==> src/rtl/sram2p_rd_sched.sv <==
// Round-robin read scheduler and write forwarder for one sram2p; read data returns in issue order.
// Optional macro SCHED_RAW_STALL_EN: a read colliding with a same-cycle write is held off one cycle.
module sram2p_rd_sched #(
  parameter int AWIDTH    = 12,
  parameter int DWIDTH    = 72,
  parameter int NBPIPE    = 3,
  parameter int NREQ      = 4,
  parameter int IDW       = 2,
  parameter int RSP_DEPTH = 8
) (
  input  logic                   clk,
  input  logic                   rst_n,
  input  logic [NREQ-1:0]        rd_req_valid,
  input  logic [NREQ*AWIDTH-1:0] rd_req_addr,
  output logic [NREQ-1:0]        rd_req_ready,
  output logic                   rd_rsp_valid,
  input  logic                   rd_rsp_ready,
  output logic [DWIDTH-1:0]      rd_rsp_data,
  output logic [IDW-1:0]         rd_rsp_id,
  input  logic                   wr_valid,
  output logic                   wr_ready,
  input  logic [AWIDTH-1:0]      wr_addr,
  input  logic [DWIDTH-1:0]      wr_data,
  output logic                   mem_enable,
  output logic                   write_enable,
  output logic [AWIDTH-1:0]      write_address,
  output logic [DWIDTH-1:0]      write_data,
  output logic [AWIDTH-1:0]      read_address,
  input  logic [DWIDTH-1:0]      read_data
);
  localparam int SL = NBPIPE + 2;
  localparam int PW = (RSP_DEPTH > 1) ? $clog2(RSP_DEPTH) : 1;
  localparam int CW = $clog2(RSP_DEPTH + 1);

  logic              mem_enable_q, mem_enable_d;
  logic              write_enable_q, write_enable_d;
  logic [AWIDTH-1:0] write_address_q, write_address_d;
  logic [DWIDTH-1:0] write_data_q, write_data_d;
  logic [AWIDTH-1:0] read_address_q, read_address_d;
  logic [IDW-1:0]    rr_ptr_q, rr_ptr_d;
  logic [SL-1:0]     trk_vld_q, trk_vld_d;
  logic [IDW-1:0]    trk_id_q [SL];
  logic [IDW-1:0]    trk_id_d [SL];
  logic [PW-1:0]     wr_ptr_q, wr_ptr_d;
  logic [PW-1:0]     rd_ptr_q, rd_ptr_d;
  logic [CW-1:0]     fifo_cnt_q, fifo_cnt_d;
  logic [DWIDTH-1:0] fifo_data [RSP_DEPTH];
  logic [IDW-1:0]    fifo_id [RSP_DEPTH];

  logic [CW-1:0]     inflight;
  logic              issue_ok;
  logic              found;
  logic              push;
  logic              pop;
  logic [NREQ-1:0]   elig;
  logic [NREQ-1:0]   grant;
  logic [IDW-1:0]    gnt_idx;

  // Credit: every tracked read already owns a FIFO slot; a same-cycle pop is not counted.
  always_comb begin
    inflight = '0;
    for (int i = 0; i < SL; i++) inflight = inflight + CW'(trk_vld_q[i]);
    issue_ok = rst_n && ((int'(fifo_cnt_q) + int'(inflight)) < RSP_DEPTH);
  end

  always_comb begin
    elig = rd_req_valid;
`ifdef SCHED_RAW_STALL_EN
    for (int i = 0; i < NREQ; i++) begin
      if (wr_valid && (rd_req_addr[i*AWIDTH +: AWIDTH] == wr_addr)) elig[i] = 1'b0;
    end
`endif
    found   = 1'b0;
    gnt_idx = '0;
    grant   = '0;
    for (int k = 0; k < NREQ; k++) begin
      if (!found && issue_ok && elig[(int'(rr_ptr_q) + k) % NREQ]) begin
        found   = 1'b1;
        gnt_idx = IDW'((int'(rr_ptr_q) + k) % NREQ);
      end
    end
    if (found) grant = NREQ'(1) << gnt_idx;
  end

  always_comb begin
    mem_enable_d    = 1'b1;
    write_enable_d  = wr_valid;
    write_address_d = write_address_q;
    write_data_d    = write_data_q;
    if (wr_valid) begin
      write_address_d = wr_addr;
      write_data_d    = wr_data;
    end
    read_address_d = read_address_q;
    rr_ptr_d       = rr_ptr_q;
    if (found) begin
      read_address_d = rd_req_addr[int'(gnt_idx)*AWIDTH +: AWIDTH];
      rr_ptr_d       = IDW'((int'(gnt_idx) + 1) % NREQ);
    end
    trk_vld_d   = {trk_vld_q[SL-2:0], found};
    trk_id_d[0] = gnt_idx;
    for (int i = 1; i < SL; i++) trk_id_d[i] = trk_id_q[i-1];
    // The oldest tracker slot lines up with the cycle the SRAM presents that read's data.
    push       = trk_vld_q[SL-1];
    pop        = rd_rsp_valid && rd_rsp_ready;
    wr_ptr_d   = wr_ptr_q;
    rd_ptr_d   = rd_ptr_q;
    fifo_cnt_d = fifo_cnt_q;
    if (push) wr_ptr_d = (wr_ptr_q == PW'(RSP_DEPTH-1)) ? '0 : wr_ptr_q + 1'b1;
    if (pop)  rd_ptr_d = (rd_ptr_q == PW'(RSP_DEPTH-1)) ? '0 : rd_ptr_q + 1'b1;
    if (push && !pop)      fifo_cnt_d = fifo_cnt_q + 1'b1;
    else if (pop && !push) fifo_cnt_d = fifo_cnt_q - 1'b1;
  end

  always_ff @(posedge clk or negedge rst_n) begin
    if (!rst_n) begin
      mem_enable_q    <= 1'b0;
      write_enable_q  <= 1'b0;
      write_address_q <= '0;
      write_data_q    <= '0;
      read_address_q  <= '0;
      rr_ptr_q        <= '0;
      trk_vld_q       <= '0;
      wr_ptr_q        <= '0;
      rd_ptr_q        <= '0;
      fifo_cnt_q      <= '0;
    end else begin
      mem_enable_q    <= mem_enable_d;
      write_enable_q  <= write_enable_d;
      write_address_q <= write_address_d;
      write_data_q    <= write_data_d;
      read_address_q  <= read_address_d;
      rr_ptr_q        <= rr_ptr_d;
      trk_vld_q       <= trk_vld_d;
      wr_ptr_q        <= wr_ptr_d;
      rd_ptr_q        <= rd_ptr_d;
      fifo_cnt_q      <= fifo_cnt_d;
    end
  end

  // Payload storage carries no reset; validity lives in the tracker bits and FIFO count.
  always_ff @(posedge clk) begin
    trk_id_q <= trk_id_d;
    if (push) begin
      fifo_data[wr_ptr_q] <= read_data;
      fifo_id[wr_ptr_q]   <= trk_id_q[SL-1];
    end
  end

  assign rd_req_ready  = grant;
  assign rd_rsp_valid  = (fifo_cnt_q != '0);
  assign rd_rsp_data   = rd_rsp_valid ? fifo_data[rd_ptr_q] : '0;
  assign rd_rsp_id     = rd_rsp_valid ? fifo_id[rd_ptr_q] : '0;
  assign wr_ready      = rst_n;
  assign mem_enable    = mem_enable_q;
  assign write_enable  = write_enable_q;
  assign write_address = write_address_q;
  assign write_data    = write_data_q;
  assign read_address  = read_address_q;

endmodule

==> config.mk <==
export PLATFORM = asap7
export DESIGN_NAME = sram2p_rd_sched
export DESIGN_NICKNAME = d
export VERILOG_FILES = /design/src/rtl/sram2p_rd_sched.sv
export SDC_FILE = /design/constraint.sdc
export NUM_CORES = 1
export LEC_CHECK = 0
export BUFFER_PORTS_ARGS = -buffer_cell BUFx2_ASAP7_75t_R
export CAP_MARGIN = 40
export CORE_ASPECT_RATIO = 0.7
export CORE_MARGIN = 1.5
export CORE_UTILIZATION = 60
export CORNER = TC
export CTS_CLUSTER_SIZE = 14
export DETAILED_ROUTE_END_ITERATION = 8
export PLACE_DENSITY = 0.83
export REMOVE_ABC_BUFFERS = 1
export SLEW_MARGIN = 10
export SYNTH_ARGS = -nofsm -noshare
export SYNTH_HDL_FRONTEND = slang
export SYNTH_SLANG_ARGS = --single-unit
==> constraint.sdc <==
# times in ps, capacitances in fF
create_clock -name clk -period 840 [get_ports clk]
set_input_delay 168 -clock clk [delete_from_list [all_inputs] [get_ports clk]]
set_output_delay 168 -clock clk [all_outputs]
set_load 1 [all_outputs]
==> asap7_excerpts/config.mk <==
# Excerpt of asap7/config.mk
# The design's config.mk overrides what is set with ?=.
export DONT_USE_CELLS          = *x1p*_ASAP7* *xp*_ASAP7*
export DONT_USE_CELLS          += SDF* ICG*
export PLACE_DENSITY ?= 0.60
export MIN_ROUTING_LAYER       ?= M2
export MIN_CLK_ROUTING_LAYER   ?= M4
export MAX_ROUTING_LAYER       ?= M7
==> asap7_excerpts/tech.lef <==
# Excerpt of asap7/lef/asap7_tech_1x_201209.lef
LAYER M2
  TYPE ROUTING ;
  DIRECTION HORIZONTAL ;
  WIDTH 0.018 ;
  PITCH 0.045 0.036 ;
END M2
LAYER M3
  TYPE ROUTING ;
  DIRECTION VERTICAL ;
  PITCH 0.036 ;
  WIDTH 0.018 ;
END M3
LAYER M4
  TYPE ROUTING ;
  DIRECTION HORIZONTAL ;
  PITCH 0.048 ;
  WIDTH 0.024 ;
END M4
LAYER M5
  TYPE ROUTING ;
  DIRECTION VERTICAL ;
  PITCH 0.048 ;
  WIDTH 0.024 ;
END M5
LAYER M6
  TYPE ROUTING ;
  DIRECTION HORIZONTAL ;
  PITCH 0.064 ;
  WIDTH 0.032 ;
END M6
LAYER M7
  TYPE ROUTING ;
  DIRECTION VERTICAL ;
  PITCH 0.064 ;
  WIDTH 0.032 ;
  TYPE ROUTING ;
  DIRECTION VERTICAL ;
END M7
# Excerpt of asap7/lef/asap7sc7p5t_28_R_1x_220121a.lef
SITE asap7sc7p5t
  CLASS CORE ;
  SIZE 0.054 BY 0.270 ;
END asap7sc7p5t
==> asap7_excerpts/setRC.tcl <==
# Excerpt of asap7/setRC.tcl
# kohm/um and fF/um, for estimates until the routed wires are extracted.
set_layer_rc -layer M2 -resistance 4.62311E-02 -capacitance 1.84542E-01
set_layer_rc -layer M3 -resistance 3.63251E-02 -capacitance 1.53955E-01
set_layer_rc -layer M4 -resistance 2.03083E-02 -capacitance 1.89434E-01
set_layer_rc -layer M5 -resistance 1.93005E-02 -capacitance 1.71593E-01
set_layer_rc -layer M6 -resistance 1.18619E-02 -capacitance 1.76146E-01
set_layer_rc -layer M7 -resistance 1.25311E-02 -capacitance 1.47030E-01
set_wire_rc -signal -resistance 3.23151E-02 -capacitance 1.73323E-01
set_wire_rc -clock -resistance 5.13971E-02 -capacitance 1.44549E-01
==> asap7_excerpts/cells.lib <==
/* An excerpt, not the whole library; the values are those that the flow read. Cells: for some kinds
   of gate, the type with the most instances after synthesis of run 1. Some cells of the worst setup
   path after layout of run 1 are included. Delay tables are given for some arcs of that path. The
   other tables are samples, cut to their first index points. All files have the units and
   conditions of the first. Everything else is left out. */
/* asap7/lib/NLDM/asap7sc7p5t_AO_RVT_TT_nldm_211120.lib.gz */
library (asap7sc7p5t_AO_RVT_TT_nldm_211120) {
  delay_model : table_lookup;
  capacitive_load_unit (1,ff);
  leakage_power_unit : "1pW";
  time_unit : "1ps";
  voltage_unit : "1V";
  nom_temperature : 25;
  nom_voltage : 0.7;
  operating_conditions (PVT_0P7V_25C) {
    process : 1;
    temperature : 25;
    voltage : 0.7;
  }
  cell (AO21x1_ASAP7_75t_R) {
    area : 0.08748;
    leakage_power () {
      value : 121.333;
    }
    pin (Y) {
      direction : output;
      function : "(A1 * A2) + (B)";
    }
    pin (A1) {
      direction : input;
      capacitance : 0.556025;
    }
    pin (A2) {
      direction : input;
      capacitance : 0.57002;
    }
    pin (B) {
      direction : input;
      capacitance : 0.570737;
    }
  }
}
/* asap7/lib/NLDM/asap7sc7p5t_OA_RVT_TT_nldm_211120.lib.gz */
library (asap7sc7p5t_OA_RVT_TT_nldm_211120) {
  lu_table_template (delay_template_7x7_x1) {
    variable_1 : input_net_transition;
    variable_2 : total_output_net_capacitance;
  }
  cell (OAI21x1_ASAP7_75t_R) {
    area : 0.11664;
    pin (Y) {
      direction : output;
      function : "(!A1 * !A2) + (!B)";
      timing () {
        related_pin : "A2";
        timing_sense : negative_unate;
        timing_type : combinational;
        cell_rise (delay_template_7x7_x1) {
          index_1 ("5, 10, 20, 40, 80, 160, 320");
          index_2 ("0.72, 1.44, 2.88, 5.76, 11.52, 23.04, 46.08");
          values ( \
            "10.3322, 13.1683, 18.7966, 29.9517, 52.2451, 96.7766, 185.788", \
            "11.6909, 14.5349, 20.1832, 31.3675, 53.6559, 98.1501, 187.188", \
            "14.1583, 17.2087, 22.8561, 34.0502, 56.3046, 100.952, 189.98", \
            "17.7709, 21.4119, 27.9083, 39.3948, 61.8334, 106.403, 195.057", \
            "22.9054, 27.3503, 35.5232, 49.1045, 72.5953, 117.166, 206.036", \
            "29.9966, 36.0839, 46.4939, 63.1631, 91.4179, 138.746, 228.205", \
            "40.5997, 48.6266, 61.9226, 83.4973, 119.041, 175.968, 270.975" \
          );
        }
      }
    }
    pin (A1) {
      direction : input;
      capacitance : 1.1124;
    }
    pin (A2) {
      direction : input;
      capacitance : 0.952497;
    }
    pin (B) {
      direction : input;
      capacitance : 1.25069;
    }
  }
}
/* asap7/lib/NLDM/asap7sc7p5t_SEQ_RVT_TT_nldm_220123.lib */
library (asap7sc7p5t_SEQ_RVT_TT_nldm_220123) {
  lu_table_template (delay_template_7x7) {
    variable_1 : input_net_transition;
    variable_2 : total_output_net_capacitance;
  }
  power_lut_template (passive_power_template_7x1) {
    variable_1 : input_transition_time;
  }
  cell (DFFASRHQNx1_ASAP7_75t_R) {
    area : 0.37908;
    pin (QN) {
      direction : output;
      function : "IQN";
      timing () {
        related_pin : "CLK";
        timing_sense : non_unate;
        timing_type : rising_edge;
        cell_rise (delay_template_7x7) {
          index_1 ("5, 10, 20, 40, 80, 160, 320");
          index_2 ("0.72, 1.44, 2.88, 5.76, 11.52, 23.04, 46.08");
          values ( \
            "51.286, 56.4726, 65.0016, 79.1087, 103.387, 149.391, 240.437", \
            "53.0107, 58.1956, 66.7304, 80.8384, 105.117, 151.12, 242.151", \
            "56.3661, 61.5683, 70.0939, 84.197, 108.496, 154.343, 245.679", \
            "61.9452, 67.1315, 75.668, 89.7751, 114.05, 160.054, 251.087", \
            "69.8395, 75.034, 83.5705, 97.6775, 121.97, 167.944, 259.157", \
            "80.5917, 85.7686, 94.3048, 108.414, 132.658, 178.637, 269.669", \
            "94.6007, 99.7828, 108.309, 122.414, 146.703, 192.672, 283.54" \
          );
        }
      }
    }
    pin (CLK) {
      direction : input;
      capacitance : 0.462899;
    }
    pin (D) {
      direction : input;
      capacitance : 0.561679;
    }
    pin (RESETN) {
      direction : input;
      capacitance : 0.73979;
    }
    pin (SETN) {
      direction : input;
      capacitance : 1.07945;
    }
    ff (IQN,IQNN) {
      clear : "!SETN";
      clocked_on : "CLK";
      next_state : "!D";
      preset : "!RESETN";
    }
  }
  cell (DFFHQNx1_ASAP7_75t_R) {
    area : 0.2916;
    leakage_power () {
      value : 229.737;
    }
    pin (QN) {
      direction : output;
      function : "IQN";
    }
    pin (CLK) {
      direction : input;
      capacitance : 0.474736;
      internal_power () {
        when : "(!D * !QN)";
        fall_power (passive_power_template_7x1) {
          index_1 ("5, 10");
          values ( \
            "0.573837, 0.570405" \
          );
        }
      }
    }
    pin (D) {
      direction : input;
      capacitance : 0.558822;
    }
    ff (IQN,IQNN) {
      clocked_on : "CLK";
      next_state : "!D";
    }
  }
}
/* asap7/lib/NLDM/asap7sc7p5t_SIMPLE_RVT_TT_nldm_211120.lib.gz */
library (asap7sc7p5t_SIMPLE_RVT_TT_nldm_211120) {
  power_lut_template (power_template_7x7_x1) {
    variable_1 : input_transition_time;
    variable_2 : total_output_net_capacitance;
  }
  cell (NOR2x1_ASAP7_75t_R) {
    area : 0.08748;
    leakage_power () {
      value : 82.0628;
    }
    pin (Y) {
      direction : output;
      function : "(!A * !B)";
      internal_power () {
        related_pin : "B";
        rise_power (power_template_7x7_x1) {
          index_1 ("5, 10");
          index_2 ("0.72, 1.44, 2.88");
          values ( \
            "0.228081, 0.232551, 0.235763", \
            "0.22085, 0.227728, 0.229636" \
          );
        }
      }
    }
    pin (A) {
      direction : input;
      capacitance : 1.00136;
    }
    pin (B) {
      direction : input;
      capacitance : 1.01718;
    }
  }
}
Yosys cells after proc, flatten, opt, wreduce, memory -nomap -nowiden
Memory sizes are Yosys's and may differ from the RTL's. Index checks and enable logic that the tools add are counted.

Add/sub/neg operators: 13. $mul: 1. Divide/modulo/power cells: 0. $lt $le $gt $ge: 5. Eq/ne operators: 2. Shift-type cells: 2. Mux-type cells: 28. Bitwise gates (word level): 3. Reduce and logical (&&, ||, !) cells: 21.

Operators by type and width (number): two-way mux 72 bit (1); variable part select 48 x 7 -> 12 bit (1); two-way mux 1 bit (13); < comparator 3 x 4 -> 1 bit (second input constant) (3); two-way mux 4 bit (3); logical AND 1 bit (11); two-way mux 2 bit (5); binary-select mux 1 bit (select 2 bit) (4); adder 3 x 1 -> 3 bit (second input constant) (2); equality test 3 bit (second input constant) (2); two-way mux 3 bit (2); OR reduction 2 bit (3); adder 4 x 4 -> 5 bit (1); logical NOT 1 bit (5); < comparator 5 x 4 -> 1 bit (second input constant) (1); adder 2 x 1 -> 2 bit (second input constant) (2); adder 2 bit (second input constant) (2); adder 3 x 1 -> 4 bit (1); adder 4 x 1 -> 4 bit (1); adder 4 x 1 -> 4 bit (second input constant) (1); multiplier 2 x 2 -> 4 bit (second input constant) (1); nonzero test 4 bit (1); left shift 1 x 2 -> 4 bit (first input constant) (1); subtractor 4 x 1 -> 4 bit (second input constant) (1); 5 further kinds (7).

Flip-flop bits (word level): 125. Latch bits: 0. RAM bits: 592. Bits in read-only memories: 0. Bits of input ports: 212. Output and inout bits: 178. Logic and storage cells: 92. Memories kept: 2.

Memories: fifo_data (words 8, bits a word 72, read ports 1, clocked after Yosys merged registers in 0, write ports 1, RTL line 47) `logic [DWIDTH-1:0] fifo_data [RSP_DEPTH];`; fifo_id (words 8, bits a word 2, read ports 1, clocked after Yosys merged registers in 0, write ports 1, RTL line 48) `logic [IDW-1:0] fifo_id [RSP_DEPTH];`.

Logic depth before layout (Yosys ltp)
Gate-level depths: netlist of run 1.

Depth in word-level cells: 23. Mapped depth: 10. Gate-level depth less buffers: 10.

Worst setup path after synthesis of run 1
OpenSTA, ideal clock, no wires.

Path kind: input to output. From: in rd_req_valid[0]. To: out rd_req_ready[0]. Data arrival time: 361.1 ps. Data required time: 672.0 ps. Setup slack: 310.9 ps. Stages on the path: 7. Path buffers: 3. Path through: BUFx2 > OR4x1 > OA211x2 > BUFx6f > OA31x2 > BUFx6f > AND2x2.

Word-level cells in the longest chain between the ends: 18. Elaborated cells between the ends (all ways): 31. Classes of those cells: 1 x shift; 20 x mux; 10 x reduce/logical.

Ends and longest elaborated chain: start, declared (RTL line 13) `input logic [NREQ-1:0] rd_req_valid,`; binary-select mux 1 bit (select 2 bit) (RTL line 77) `if (!found && issue_ok && elig[(int'(rr_ptr_q) + k) % NREQ]) begin`; two-way mux 1 bit (implied by the code) (RTL line 77); logical AND 1 bit (RTL line 77); two-way mux 1 bit (RTL line 77); logical NOT 1 bit (RTL line 77); logical AND 1 bit (2 in a row) (RTL line 77); two-way mux 1 bit (RTL line 77); logical NOT 1 bit (RTL line 77); logical AND 1 bit (2 in a row) (RTL line 77); two-way mux 1 bit (RTL line 77); logical NOT 1 bit (RTL line 77); logical AND 1 bit (2 in a row) (RTL line 77); two-way mux 2 bit (RTL line 77); left shift 1 x 2 -> 4 bit (RTL line 82) `if (found) grant = NREQ'(1) << gnt_idx;`; two-way mux 4 bit * (RTL line 82); end, declared (RTL line 15) `output logic [NREQ-1:0] rd_req_ready,`.

Mark *: on every way between the ends. The rest lies on a longest branch, timed or not. The select of a mux whose other input is x is not followed.

Worst setup path after layout of run 1
From: reg trk_vld_q[1]. To: out rd_req_ready[2].

Word-level cells in the longest chain between the ends: 23. Elaborated cells between the ends (all ways): 27. Classes of those cells: 5 x add/sub; 1 x order compare; 1 x shift; 9 x mux; 11 x reduce/logical.

Ends and longest elaborated chain: start, declared (RTL line 41) `logic [SL-1:0] trk_vld_q, trk_vld_d;`; start signal, assigned (RTL line 134) `trk_vld_q <= trk_vld_d;`; adder 1 x 1 -> 2 bit * (RTL line 62) `for (int i = 0; i < SL; i++) inflight = inflight + CW'(trk_vld_q[i]);`; adder 2 x 1 -> 3 bit * (RTL line 62); adder 3 x 1 -> 4 bit * (RTL line 62); adder 4 x 1 -> 4 bit * (RTL line 62); adder 4 x 4 -> 5 bit * (RTL line 63) `issue_ok = rst_n && ((int'(fifo_cnt_q) + int'(inflight)) < RSP_DEPTH);`; < comparator 5 x 4 -> 1 bit * (RTL line 63); logical AND 1 bit * (RTL line 63); logical AND 1 bit (RTL line 77); [5 not listed]; logical NOT 1 bit (RTL line 77); logical AND 1 bit (2 in a row) (RTL line 77); two-way mux 1 bit (RTL line 77); logical NOT 1 bit (RTL line 77); logical AND 1 bit (2 in a row) (RTL line 77); two-way mux 2 bit (RTL line 77); left shift 1 x 2 -> 4 bit (RTL line 82); two-way mux 4 bit * (RTL line 82).

Mark *: on every way between the ends. The rest lies on a longest branch, timed or not.

Use of the excerpt's cells after synthesis of run 1
Instances and area: NOR2x1 (number 679, total area 59.399 µm²); AO21x1 (number 676, total area 59.136 µm²); DFFHQNx1 (number 602, total area 175.543 µm²); DFFASRHQNx1 (number 115, total area 43.594 µm²); OAI21x1 (number 3, total area 0.350 µm²); other types (29) (number 1693, total area 137.096 µm²); total (number 3768, total area 475.118 µm²).

Slew, load and delay along the final worst setup path of run 1
With extracted wires. A load is pins plus wire; the timer also models wire resistance, so a delay can differ from the table's value at that load.

Path kind: register to output. Launch clock arrival: 107.3 ps.

Arc by arc: DFFASRHQNx1 (timing arc CLK -> QN, transitions rise -> rise, input wire delay 0.0 ps, input slew 14.0 ps, load capacitance 0.72 fF, cell delay 54.4 ps); INVx1 (timing arc A -> Y, transitions rise -> fall, input wire delay 0.1 ps, input slew 18.7 ps, load capacitance 2.76 fF, cell delay 17.4 ps); FAx1 (timing arc B -> CON, transitions fall -> rise, input wire delay 0.3 ps, input slew 22.9 ps, load capacitance 2.57 fF, cell delay 40.9 ps); FAx1 (timing arc CON -> SN, transitions rise -> fall, input wire delay 0.0 ps, input slew 63.4 ps, load capacitance 1.90 fF, cell delay 30.4 ps); AO221x1 (timing arc B1 -> Y, transitions fall -> fall, input wire delay 0.2 ps, input slew 60.6 ps, load capacitance 0.99 fF, cell delay 42.0 ps); AO33x2 (timing arc A3 -> Y, transitions fall -> fall, input wire delay 0.1 ps, input slew 15.3 ps, load capacitance 2.55 fF, cell delay 48.0 ps); OAI21x1 (timing arc A2 -> Y, transitions fall -> rise, input wire delay 0.3 ps, input slew 19.5 ps, load capacitance 9.85 fF, cell delay 49.1 ps); NOR3x1 (timing arc A -> Y, transitions rise -> fall, input wire delay 0.5 ps, input slew 95.0 ps, load capacitance 12.34 fF, cell delay 76.7 ps); AND2x2 (timing arc A -> Y, transitions fall -> fall, input wire delay 1.2 ps, input slew 104.3 ps, load capacitance 1.40 fF, cell delay 46.2 ps); BUFx2 (timing arc A -> Y, transitions fall -> fall, input wire delay 0.1 ps, input slew 13.1 ps, load capacitance 1.32 fF, cell delay 21.0 ps).

Data arrival time: 536.2 ps. Data required time: 672.0 ps. Setup slack: 135.8 ps.

==> flow_metrics.env, run 1 <==
export IMPL_outcome="finished clean"
export IMPL_cts_tree="done"
export IMPL_min_path_cells=1
export IMPL_cp_required_ps=672
export IMPL_layout_cells_non_filler=4300
export IMPL_grt_start_max_net_pins=164
export IMPL_cts_max_path_buffers=3
export IMPL_grt_pass1_vias=28900
export IMPL_ios=390
export IMPL_critical_path_max_stage_delay_ps=77
export IMPL_core_rowCount=86
export IMPL_gp_congestion=0.584
export IMPL_portBuffers=389
export IMPL_start_kind="register"
export IMPL_crit_buf_inv=2
export IMPL_die_area_um2=972
export IMPL_syn_cell_area_um2=475
export IMPL_rsz0062_at_grt="no"
export IMPL_fin_nets=4287
export IMPL_p_leak_uw=0.413
export IMPL_vias_per_cell=7.52
export IMPL_final_cell_area_um2=519
export IMPL_powerDensity_mw_per_mm2=9760
export IMPL_place_area_um2=498
export IMPL_grt_pass1_wl_um=15000
export IMPL_max_cap_violations=0
export IMPL_synth_flop_cell="DFFHQNx1"
export IMPL_syn_avg_cell_area_um2=0.126
export IMPL_core_area_um2=780
export IMPL_wire_per_inst_um=2.27
export IMPL_cp_num_cells=8
export IMPL_drt_first_pass_iters=4
export IMPL_ys_seq_elements=717
export IMPL_finalHoldViolCount=0
export IMPL_die_y_um=26.5
export IMPL_ir_drop_mv=3.77
export IMPL_path_class="register to primary output"
export IMPL_worst_hold_path_type="register to register"
export IMPL_min_period_ps=704
export IMPL_final_fill_count=4080
export IMPL_clock_sinks=717
export IMPL_die_x_um=36.6
export IMPL_tightestPinTransition_ps=313
export IMPL_fin_crit_sh=0.838
export IMPL_async_flop_share=0.160
export IMPL_postCtsSetupRepairBufs=0
export IMPL_wirelength_um=9770
export IMPL_yosysSeqAreaShare=0.461
export IMPL_groute_usage_overall=0.117
export IMPL_synth_distinct_cells=34
export IMPL_holdBufCountCts=0
export IMPL_finalClockSkew_ps=12.4
export IMPL_maxSlewViolCount=0
export IMPL_htree_num_levels=2
export IMPL_final_setup_viol_count=0
export IMPL_worst_r2r_cell_count=10
export IMPL_path_cells="INVx1 -> FAx1 -> AO221x1 -> AO33x2 -> OAI21x1 -> NOR3x1 -> AND2x2 -> BUFx2"
export IMPL_cts_resized=0
export IMPL_clk_latency_ps=106
export IMPL_hpwl_um=5680
export IMPL_worst_ep_arrival_time_ps=536
export IMPL_postSynthCellCount=3768
export IMPL_end_kind="primary output"
export IMPL_crit_family="compound AO/OA/AOI/OAI gates"
export IMPL_drive_gt1_frac=0.214
export IMPL_power_total_uw=5070
export IMPL_syn2layout_area_growth_pct=9.24
export IMPL_slew_headroom=0.0234
export IMPL_yosysWarnings=1
export IMPL_start_util=0.609
export IMPL_placed_cells=4226
export IMPL_n_antenna_cell=0
export IMPL_overflow=0
export IMPL_first_iter_violations=919
export IMPL_cts_buffers=57
export IMPL_slowest_stage="NOR3x1"
export IMPL_fmax_mhz=1420
export IMPL_critPathMaxFanout=16
export IMPL_clk_pin_slew_worst_paths_ps=14
export IMPL_route_detailed_drc=0
export IMPL_ant_nets=0
export IMPL_root_buffer="BUFx8"
export IMPL_via_count=32300
==> per-layer routing <==
layer,share of wire,vias to the layer above,wire length (um),GRT usage
M7,0,-,0,0
M6,0,2,0,0
M5,0.064,4,623,0.0451
M4,0.12,458,1140,0.0319
M3,0.45,1913,4420,0.223
M2,0.37,17200,3580,0.276
M1,-,12700,-,-
==> Yosys cell counts (2+ instances only) <==
| master | count | area, um2 |
|---|---|---|
| OAI21x1 | 3 | 0.350 |
| DFFHQNx1 | 602 | 176 |
| AOI221x1 | 2 | 0.408 |
| XNOR2x2 | 6 | 0.962 |
| INVx1 | 429 | 18.8 |
| OA21x2 | 45 | 4.59 |
| AND4x1 | 3 | 0.306 |
| NAND2x1 | 317 | 27.7 |
| AND2x2 | 10 | 0.875 |
| BUFx3 | 2 | 0.175 |
| FAx1 | 3 | 0.612 |
| OA22x2 | 3 | 0.437 |
| AND3x1 | 93 | 8.14 |
| BUFx2 | 285 | 20.8 |
| AO21x1 | 676 | 59.1 |
| OA211x2 | 309 | 36.0 |
| OR2x2 | 3 | 0.262 |
| NOR2x1 | 679 | 59.4 |
| OR3x1 | 163 | 14.3 |
| OR4x1 | 5 | 0.510 |
| BUFx6f | 3 | 0.437 |
| DFFASRHQNx1 | 115 | 43.6 |
==> power breakdown <==
group / switching (uW) / total, uW / internal (uW) / leakage (uW)
Combinational: 994 / 2190 / 1200 / 0.226
Clock: 363 / 829 / 466 / 0.0296
Sequential: 317 / 2040 / 1730 / 0.157
Total: 1670 / 5070 / 3390 / 0.413
==> sequential cells by signal (all words and copies together), names as in the netlist <==
register / cells
fifo_id: 16
mem_enable: 1
trk_vld_q: 5
trk_id_d: 8
trk_id_q: 2
rr_ptr_q: 2
write_enable: 1
fifo_data: 576
read_address: 12
wr_ptr_q: 3
rd_ptr_q: 3
fifo_cnt_q: 4
write_data: 72
write_address: 12
==> stage by stage <==
step | hold WS (ps) | util | setup WS [ps] | TNS, ps
after global placement | 42.7 | 0.638 | 214 | 0
after floorplan | 42.4 | - | -1554 | -118895
after global routing | 41.6 | 0.665 | 122 | 0
after CTS | 40.4 | 0.664 | 138 | 0
final | 40.3 | 0.665 | 136 | 0
after detailed placement | 43.2 | 0.639 | 209 | 0
==> cells in the final DEF, fill, tap and decap left out, types with 3 or more instances in the layout <==
cell,Yosys,final
OR4x1,5,5
OAI21x1,3,3
AND2x2,10,10
OA21x2,45,45
INVx1,429,427
DFFASRHQNx1,115,115
BUFx2,285,398
XNOR2x2,6,6
AND3x1,93,93
BUFx8,0,5
TIEHIx1,1,116
OR3x1,163,163
OA22x2,3,3
BUFx3,2,9
NAND2x1,317,317
BUFx16f,0,56
FAx1,3,3
BUFx6f,3,6
OA211x2,309,309
NOR2x1,679,679
AND4x1,3,3
DFFHQNx1,602,602
BUFx10,0,11
OR2x2,3,3
AO21x1,676,676
BUFx24,0,3
==> kinds of logic after synthesis <==
family	Yosys count	synth area share
adder cells (fa/ha/maj)	3	0.00129
buffers and inverters	719	0.0845
XOR/XNOR	7	0.00236
AND/OR/NAND/NOR	1276	0.236
AO/OA/AOI/OAI	1045	0.215
flip-flops	717	0.461
other	1	0.0000921
==> path summary, 6_finish.rpt <==
| path | to | startpoint | slack, ps |
|---|---|---|---|
| max | rd_req_ready[2] | trk_vld_q[1] | 136 |
| min | trk_id_q[0] | trk_id_d[0] | 40 |
| max reg2reg | fifo_cnt_q[3] | fifo_cnt_q[1] | 340 |
| min reg2reg | trk_id_q[0] | trk_id_d[0] | 40 |
| max in group asynchronous | write_address[10] | rst_n | 553 |
| min in group asynchronous | rr_ptr_q[0] | rst_n | 77 |
==> final cells by class <==
class	count	area, um2	share of cell area
Sequential cell	717	219	0.422
Multi-Input combinational cell	2331	216	0.416
Timing Repair Buffer	420	34.5	0.0665
Inverter	429	18.8	0.0363
Clock buffer	69	18.7	0.0360
Tap cell	216	6.30	0.0121
Tie cell	116	5.07	0.00978
Clock inverter	2	0.700	0.00135
Note: power is estimated with default switching activity, not from simulation.
==> run 2, diff against run 1 <==
Settings changed: CORE_UTILIZATION 60 to 59, PLACE_DENSITY 0.83 to 0.82.
Clock period 840 ps to 690 ps, I/O delays scaled along.
==> flow_metrics.env, run 2 (synthesis results as in run 1) <==
export IMPL_end_kind="primary output"
export IMPL_largest_register="fifo_data"
export IMPL_fin_crit_sh=0.973
export IMPL_start_util=0.597
export IMPL_slew_headroom=0.0604
export IMPL_cts_tree="done"
export IMPL_grt_busiest_layer="M2"
export IMPL_n_antenna_cell=0
export IMPL_postCtsSetupRepairBufs=0
export IMPL_drt_first_pass_iters=4
export IMPL_cp_required_ps=552
export IMPL_grt_pass1_wl_um=15000
export IMPL_pre_cts_ws_ps=144
export IMPL_setup_ws_ps=18.6
export IMPL_vias_per_cell=7.49
export IMPL_clk_latency_ps=107
export IMPL_switching_share=0.329
export IMPL_layout_commonest_cell="NOR2x1"
export IMPL_p_leak_uw=0.420
export IMPL_worst_ep_arrival_time_ps=533
export IMPL_route_detailed_drc=0
export IMPL_ir_drop_mv=4.95
export IMPL_htree_num_levels=2
export IMPL_first_iter_violations=994
export IMPL_p_int_uw=4160
export IMPL_wirelength_um=9790
export IMPL_p_sw_uw=2040
export IMPL_power_frac_clock=0.165
export IMPL_use_m4=0.0325
export IMPL_powerDensity_mw_per_mm2=11900
export IMPL_hold_ws_ps=33.8
export IMPL_die_y_um=26.7
export IMPL_clk_pin_slew_worst_paths_ps=15
export IMPL_wire_per_inst_um=2.27
export IMPL_path_class="register to primary output"
export IMPL_fmax_mhz=1490
export IMPL_portBuffers=389
export IMPL_fin_util=0.656
export IMPL_core_area_um2=795
export IMPL_finalClockSkew_ps=12.8
export IMPL_maxSlewViolCount=0
export IMPL_gp_congestion=0.562
export IMPL_root_buffer="BUFx8"
export IMPL_largest_reg_flops=576
export IMPL_cts_resized=0
export IMPL_place_area_um2=500
export IMPL_syn2layout_area_growth_pct=9.84
export IMPL_cts_max_path_buffers=3
export IMPL_use_m3=0.226
export IMPL_power_frac_seq=0.401
export IMPL_fin_nets=4300
export IMPL_worst_hold_path_type="input port to async pin"
export IMPL_grtUsagem2=0.270
export IMPL_cts_buffers=57
export IMPL_critPathMaxFanout=102
export IMPL_outcome="finished clean"
export IMPL_drive_gt1_frac=0.217
export IMPL_via_count=32300
export IMPL_clock_sinks=717
export IMPL_min_period_ps=671
export IMPL_final_cell_area_um2=522
export IMPL_hpwl_um=5850
export IMPL_start_kind="register"
export IMPL_ios=390
export IMPL_finalHoldViolCount=0
export IMPL_overflow=0
export IMPL_die_x_um=36.9
export IMPL_final_cell_mix="NOR2x1 (679), AO21x1 (676), DFFHQNx1 (602), INVx1 (427), BUFx2 (398)"
export IMPL_rsz0062_at_grt="no"
export IMPL_grt_pass1_vias=28600
export IMPL_max_cap_violations=0
export IMPL_p_comb_frac=0.434
export IMPL_die_area_um2=987
export IMPL_holdBufCountCts=0
export IMPL_groute_usage_overall=0.116
export IMPL_tightestPinTransition_ps=301
export IMPL_grt_start_max_net_pins=151
export IMPL_core_rowCount=87
export IMPL_ant_nets=0
export IMPL_final_setup_viol_count=0
## run 2: cell count changes in the layout (fill, tap and decap cells not counted), sizes merged
cell	previous run	this run
BUF	489	503
CKINVDC	2	1
INV	429	430
## run 2: power groups by stage
stage	clock (uW)	sequential [uW]	combinational, uW
5_1_grt	1070	2520	2840
3_3_place_gp	0	2520	2630
4_1_cts	1030	2490	2670
3_5_place_dp	0	2520	2660
6_report	1020	2490	2690
2_1_floorplan	0	2570	2170
## run 2: critical path: stages (launching register included)
cell and delay [ps]:
DFFASRHQNx1 122, BUFx24 62, OA211x2 82, OR3x1 30, AND3x1 19, BUFx2 21
## run 2: final cells by class
| cell class | instances | area, um2 |
|---|---|---|
| fillers | 4155 | 273 |
| flip-flops and latches | 717 | 219 |
| multi-input cells | 2331 | 216 |
| repair buffers | 433 | 37.2 |
| clock buffers | 70 | 19.0 |
| inverters | 429 | 18.8 |
| well taps | 218 | 6.36 |
| tie cells | 116 | 5.07 |
| clock inverters | 2 | 0.467 |
## run 2: path summary, 6_finish.rpt
check	from	end	slack (ps)	depth (start not counted)
min in group clk	trk_id_d[0]	trk_id_q[0]	34	1
setup reg to reg	fifo_cnt_q[1]	fifo_cnt_q[3]	233	11
hold / removal	rst_n	read_address[7]	34	1
max in group asynchronous	rst_n	write_address[0]	485	3
hold reg to reg	trk_id_d[0]	trk_id_q[0]	34	1
setup / recovery	rd_ptr_q[0]	rd_rsp_data[7]	19	5
## run 2: per-layer routing
metal | share of wire | wire [um] | vias up
M4 | 0.11 | 1110 | 441
M3 | 0.46 | 4480 | 1933
M6 | 0 | 0 | 0
M2 | 0.37 | 3590 | 17200
M7 | 0 | 0 | -
M1 | - | - | 12800
M5 | 0.061 | 597 | 2
## run 2: through the flow
stage	setup TNS [ps]	instances	total power, uW
2_1_floorplan	-152110	3593	4740
3_3_place_gp	0	4238	5140
3_5_place_dp	0	4239	5180
4_1_cts	0	4311	6190
5_1_grt	0	4316	6420
6_report	0	4316	6200
==> run 3, diff against run 2 <==
Settings changed: MAX_ROUTING_LAYER set to M5.
==> flow_metrics.env, run 3 (synthesis results as in run 1) <==
export IMPL_outcome="finished, violations left"
export IMPL_violations="slew limit"
export IMPL_drt_first_pass_iters=4
export IMPL_hold_ws_ps=35.2
export IMPL_critPathMaxFanout=16
export IMPL_cts_max_path_buffers=3
export IMPL_root_buffer="BUFx8"
export IMPL_core_area_um2=795
export IMPL_hpwl_um=5850
export IMPL_route_detailed_drc=0
export IMPL_drive_gt1_frac=0.217
export IMPL_rsz0062_at_grt="no"
export IMPL_die_area_um2=987
export IMPL_die_y_um=26.7
export IMPL_worst_ep_arrival_time_ps=521
export IMPL_largest_reg_flops=576
export IMPL_ir_drop_mv=4.46
export IMPL_cts_buffers=57
export IMPL_fin_nets=4301
export IMPL_final_cell_mix="NOR2x1 (679), AO21x1 (676), DFFHQNx1 (602), INVx1 (427), BUFx2 (399)"
export IMPL_core_rowCount=87
export IMPL_fin_crit_sh=0.956
export IMPL_start_kind="register"
export IMPL_portBuffers=389
export IMPL_regArea_um2=219
export IMPL_largest_register="fifo_data"
export IMPL_tightestPinTransition_ps=327
export IMPL_layout_commonest_cell="NOR2x1"
export IMPL_clock_sinks=717
export IMPL_route_m3_wl_um=4510
export IMPL_clk_latency_ps=105
export IMPL_wirelength_um=9790
export IMPL_syn2layout_area_growth_pct=9.58
export IMPL_htree_num_levels=2
export IMPL_groute_usage_overall=0.152
export IMPL_cts_tree="done"
export IMPL_postCtsSetupRepairBufs=0
export IMPL_r2r_start="fifo_cnt_q[1]"
export IMPL_fmax_mhz=1520
export IMPL_wl_m4_um=1080
export IMPL_clk_pin_slew_worst_paths_ps=14
export IMPL_final_setup_viol_count=0
export IMPL_grt_pass1_vias=29100
export IMPL_wire_per_inst_um=2.27
export IMPL_ios=390
export IMPL_grtUsagem2=0.273
export IMPL_use_m4=0.0301
export IMPL_cp_required_ps=552
export IMPL_overflow=0
export IMPL_die_x_um=36.9
export IMPL_layout_cells_non_filler=4318
export IMPL_cts_resized=0
export IMPL_grt_start_max_net_pins=151
export IMPL_start_util=0.597
export IMPL_multi_input_area_um2=216
export IMPL_grt_busiest_layer="M2"
export IMPL_final_fill_count=4196
export IMPL_n_antenna_cell=0
export IMPL_worst_hold_path_type="input port to async pin"
export IMPL_first_iter_violations=1059
export IMPL_p_leak_uw=0.416
export IMPL_vias_per_cell=7.44
export IMPL_min_period_ps=659
export IMPL_wl_m2_um=3630
export IMPL_max_cap_violations=0
export IMPL_finalClockSkew_ps=10.4
export IMPL_end_kind="primary output"
export IMPL_slew_headroom=-0.0222
export IMPL_path_class="register to primary output"
export IMPL_finalHoldViolCount=0
export IMPL_regToRegSetupSlack_ps=234
export IMPL_gp_congestion=0.600
export IMPL_placed_cells=4243
export IMPL_maxSlewViolCount=21
export IMPL_via_count=32100
export IMPL_setup_tns_ps=0
export IMPL_worst_r2r_cell_count=11
export IMPL_holdBufCountCts=0
export IMPL_grt_pass1_wl_um=15000
export IMPL_use_m3=0.228
export IMPL_powerDensity_mw_per_mm2=11900
export IMPL_timing_rr_end="fifo_cnt_q[3]"
export IMPL_ant_nets=0
run 3: critical path, stage by stage, from the launching register on:
cell	delay, ps
DFFASRHQNx1	55
INVx1	18
FAx1	65
AO221x1	37
AO33x2	46
OAI21x1	49
NOR3x1	77
AND2x2	46
BUFx2	21
run 3: cell type report:
class	instances	share of cell area
clock inverters	2	0.000896
multi-input cells	2331	0.414
repair buffers	434	0.0689
flip-flops and latches	717	0.421
clock buffers	71	0.0366
inverters	429	0.0362
well taps	218	0.0122
tie cells	116	0.00975
run 3: per-layer routing:
metal | vias to the layer above | share of wire
M2 | 17100 | 0.37
M3 | 1830 | 0.46
M7 | - | 0
M6 | 0 | 0
M1 | 12800 | -
M5 | 0 | 0.059
M4 | 457 | 0.11
run 3: worst max-delay path by stage:
stage | from | to | slack [ps] | cells after the start
2_1_floorplan | rd_ptr_q[0] | rd_rsp_data[0] | -1674 | 3
3_3_place_gp | rd_req_valid[1] | rd_req_ready[3] | 155 | 8
3_5_place_dp | trk_vld_q[1] | rd_req_ready[2] | 144 | 8
4_1_cts | trk_vld_q[1] | rd_req_ready[2] | 27 | 8
5_1_grt | trk_vld_q[1] | rd_req_ready[2] | 4 | 8
6_report | trk_vld_q[1] | rd_req_ready[2] | 31 | 8
run 3: report_power, final:
part / internal (uW) / total (uW) / switching (uW)
registers: 2100 / 2490 / 386
clock network: 578 / 1020 / 443
logic: 1470 / 2680 / 1210
run 3: metrics by stage:
| stage | setup WS, ps | cell area (um2) | power [uW] | util |
|---|---|---|---|---|
| 5_1_grt | 3.67 | 521 | 6410 | 0.655 |
| 3_5_place_dp | 144 | 500 | 5170 | 0.629 |
| 3_3_place_gp | 155 | 500 | 5140 | 0.629 |
| 2_1_floorplan | -1674 | 459 | 4740 | - |
| 6_report | 30.6 | 521 | 6190 | 0.655 |
| 4_1_cts | 26.8 | 520 | 6180 | 0.654 |
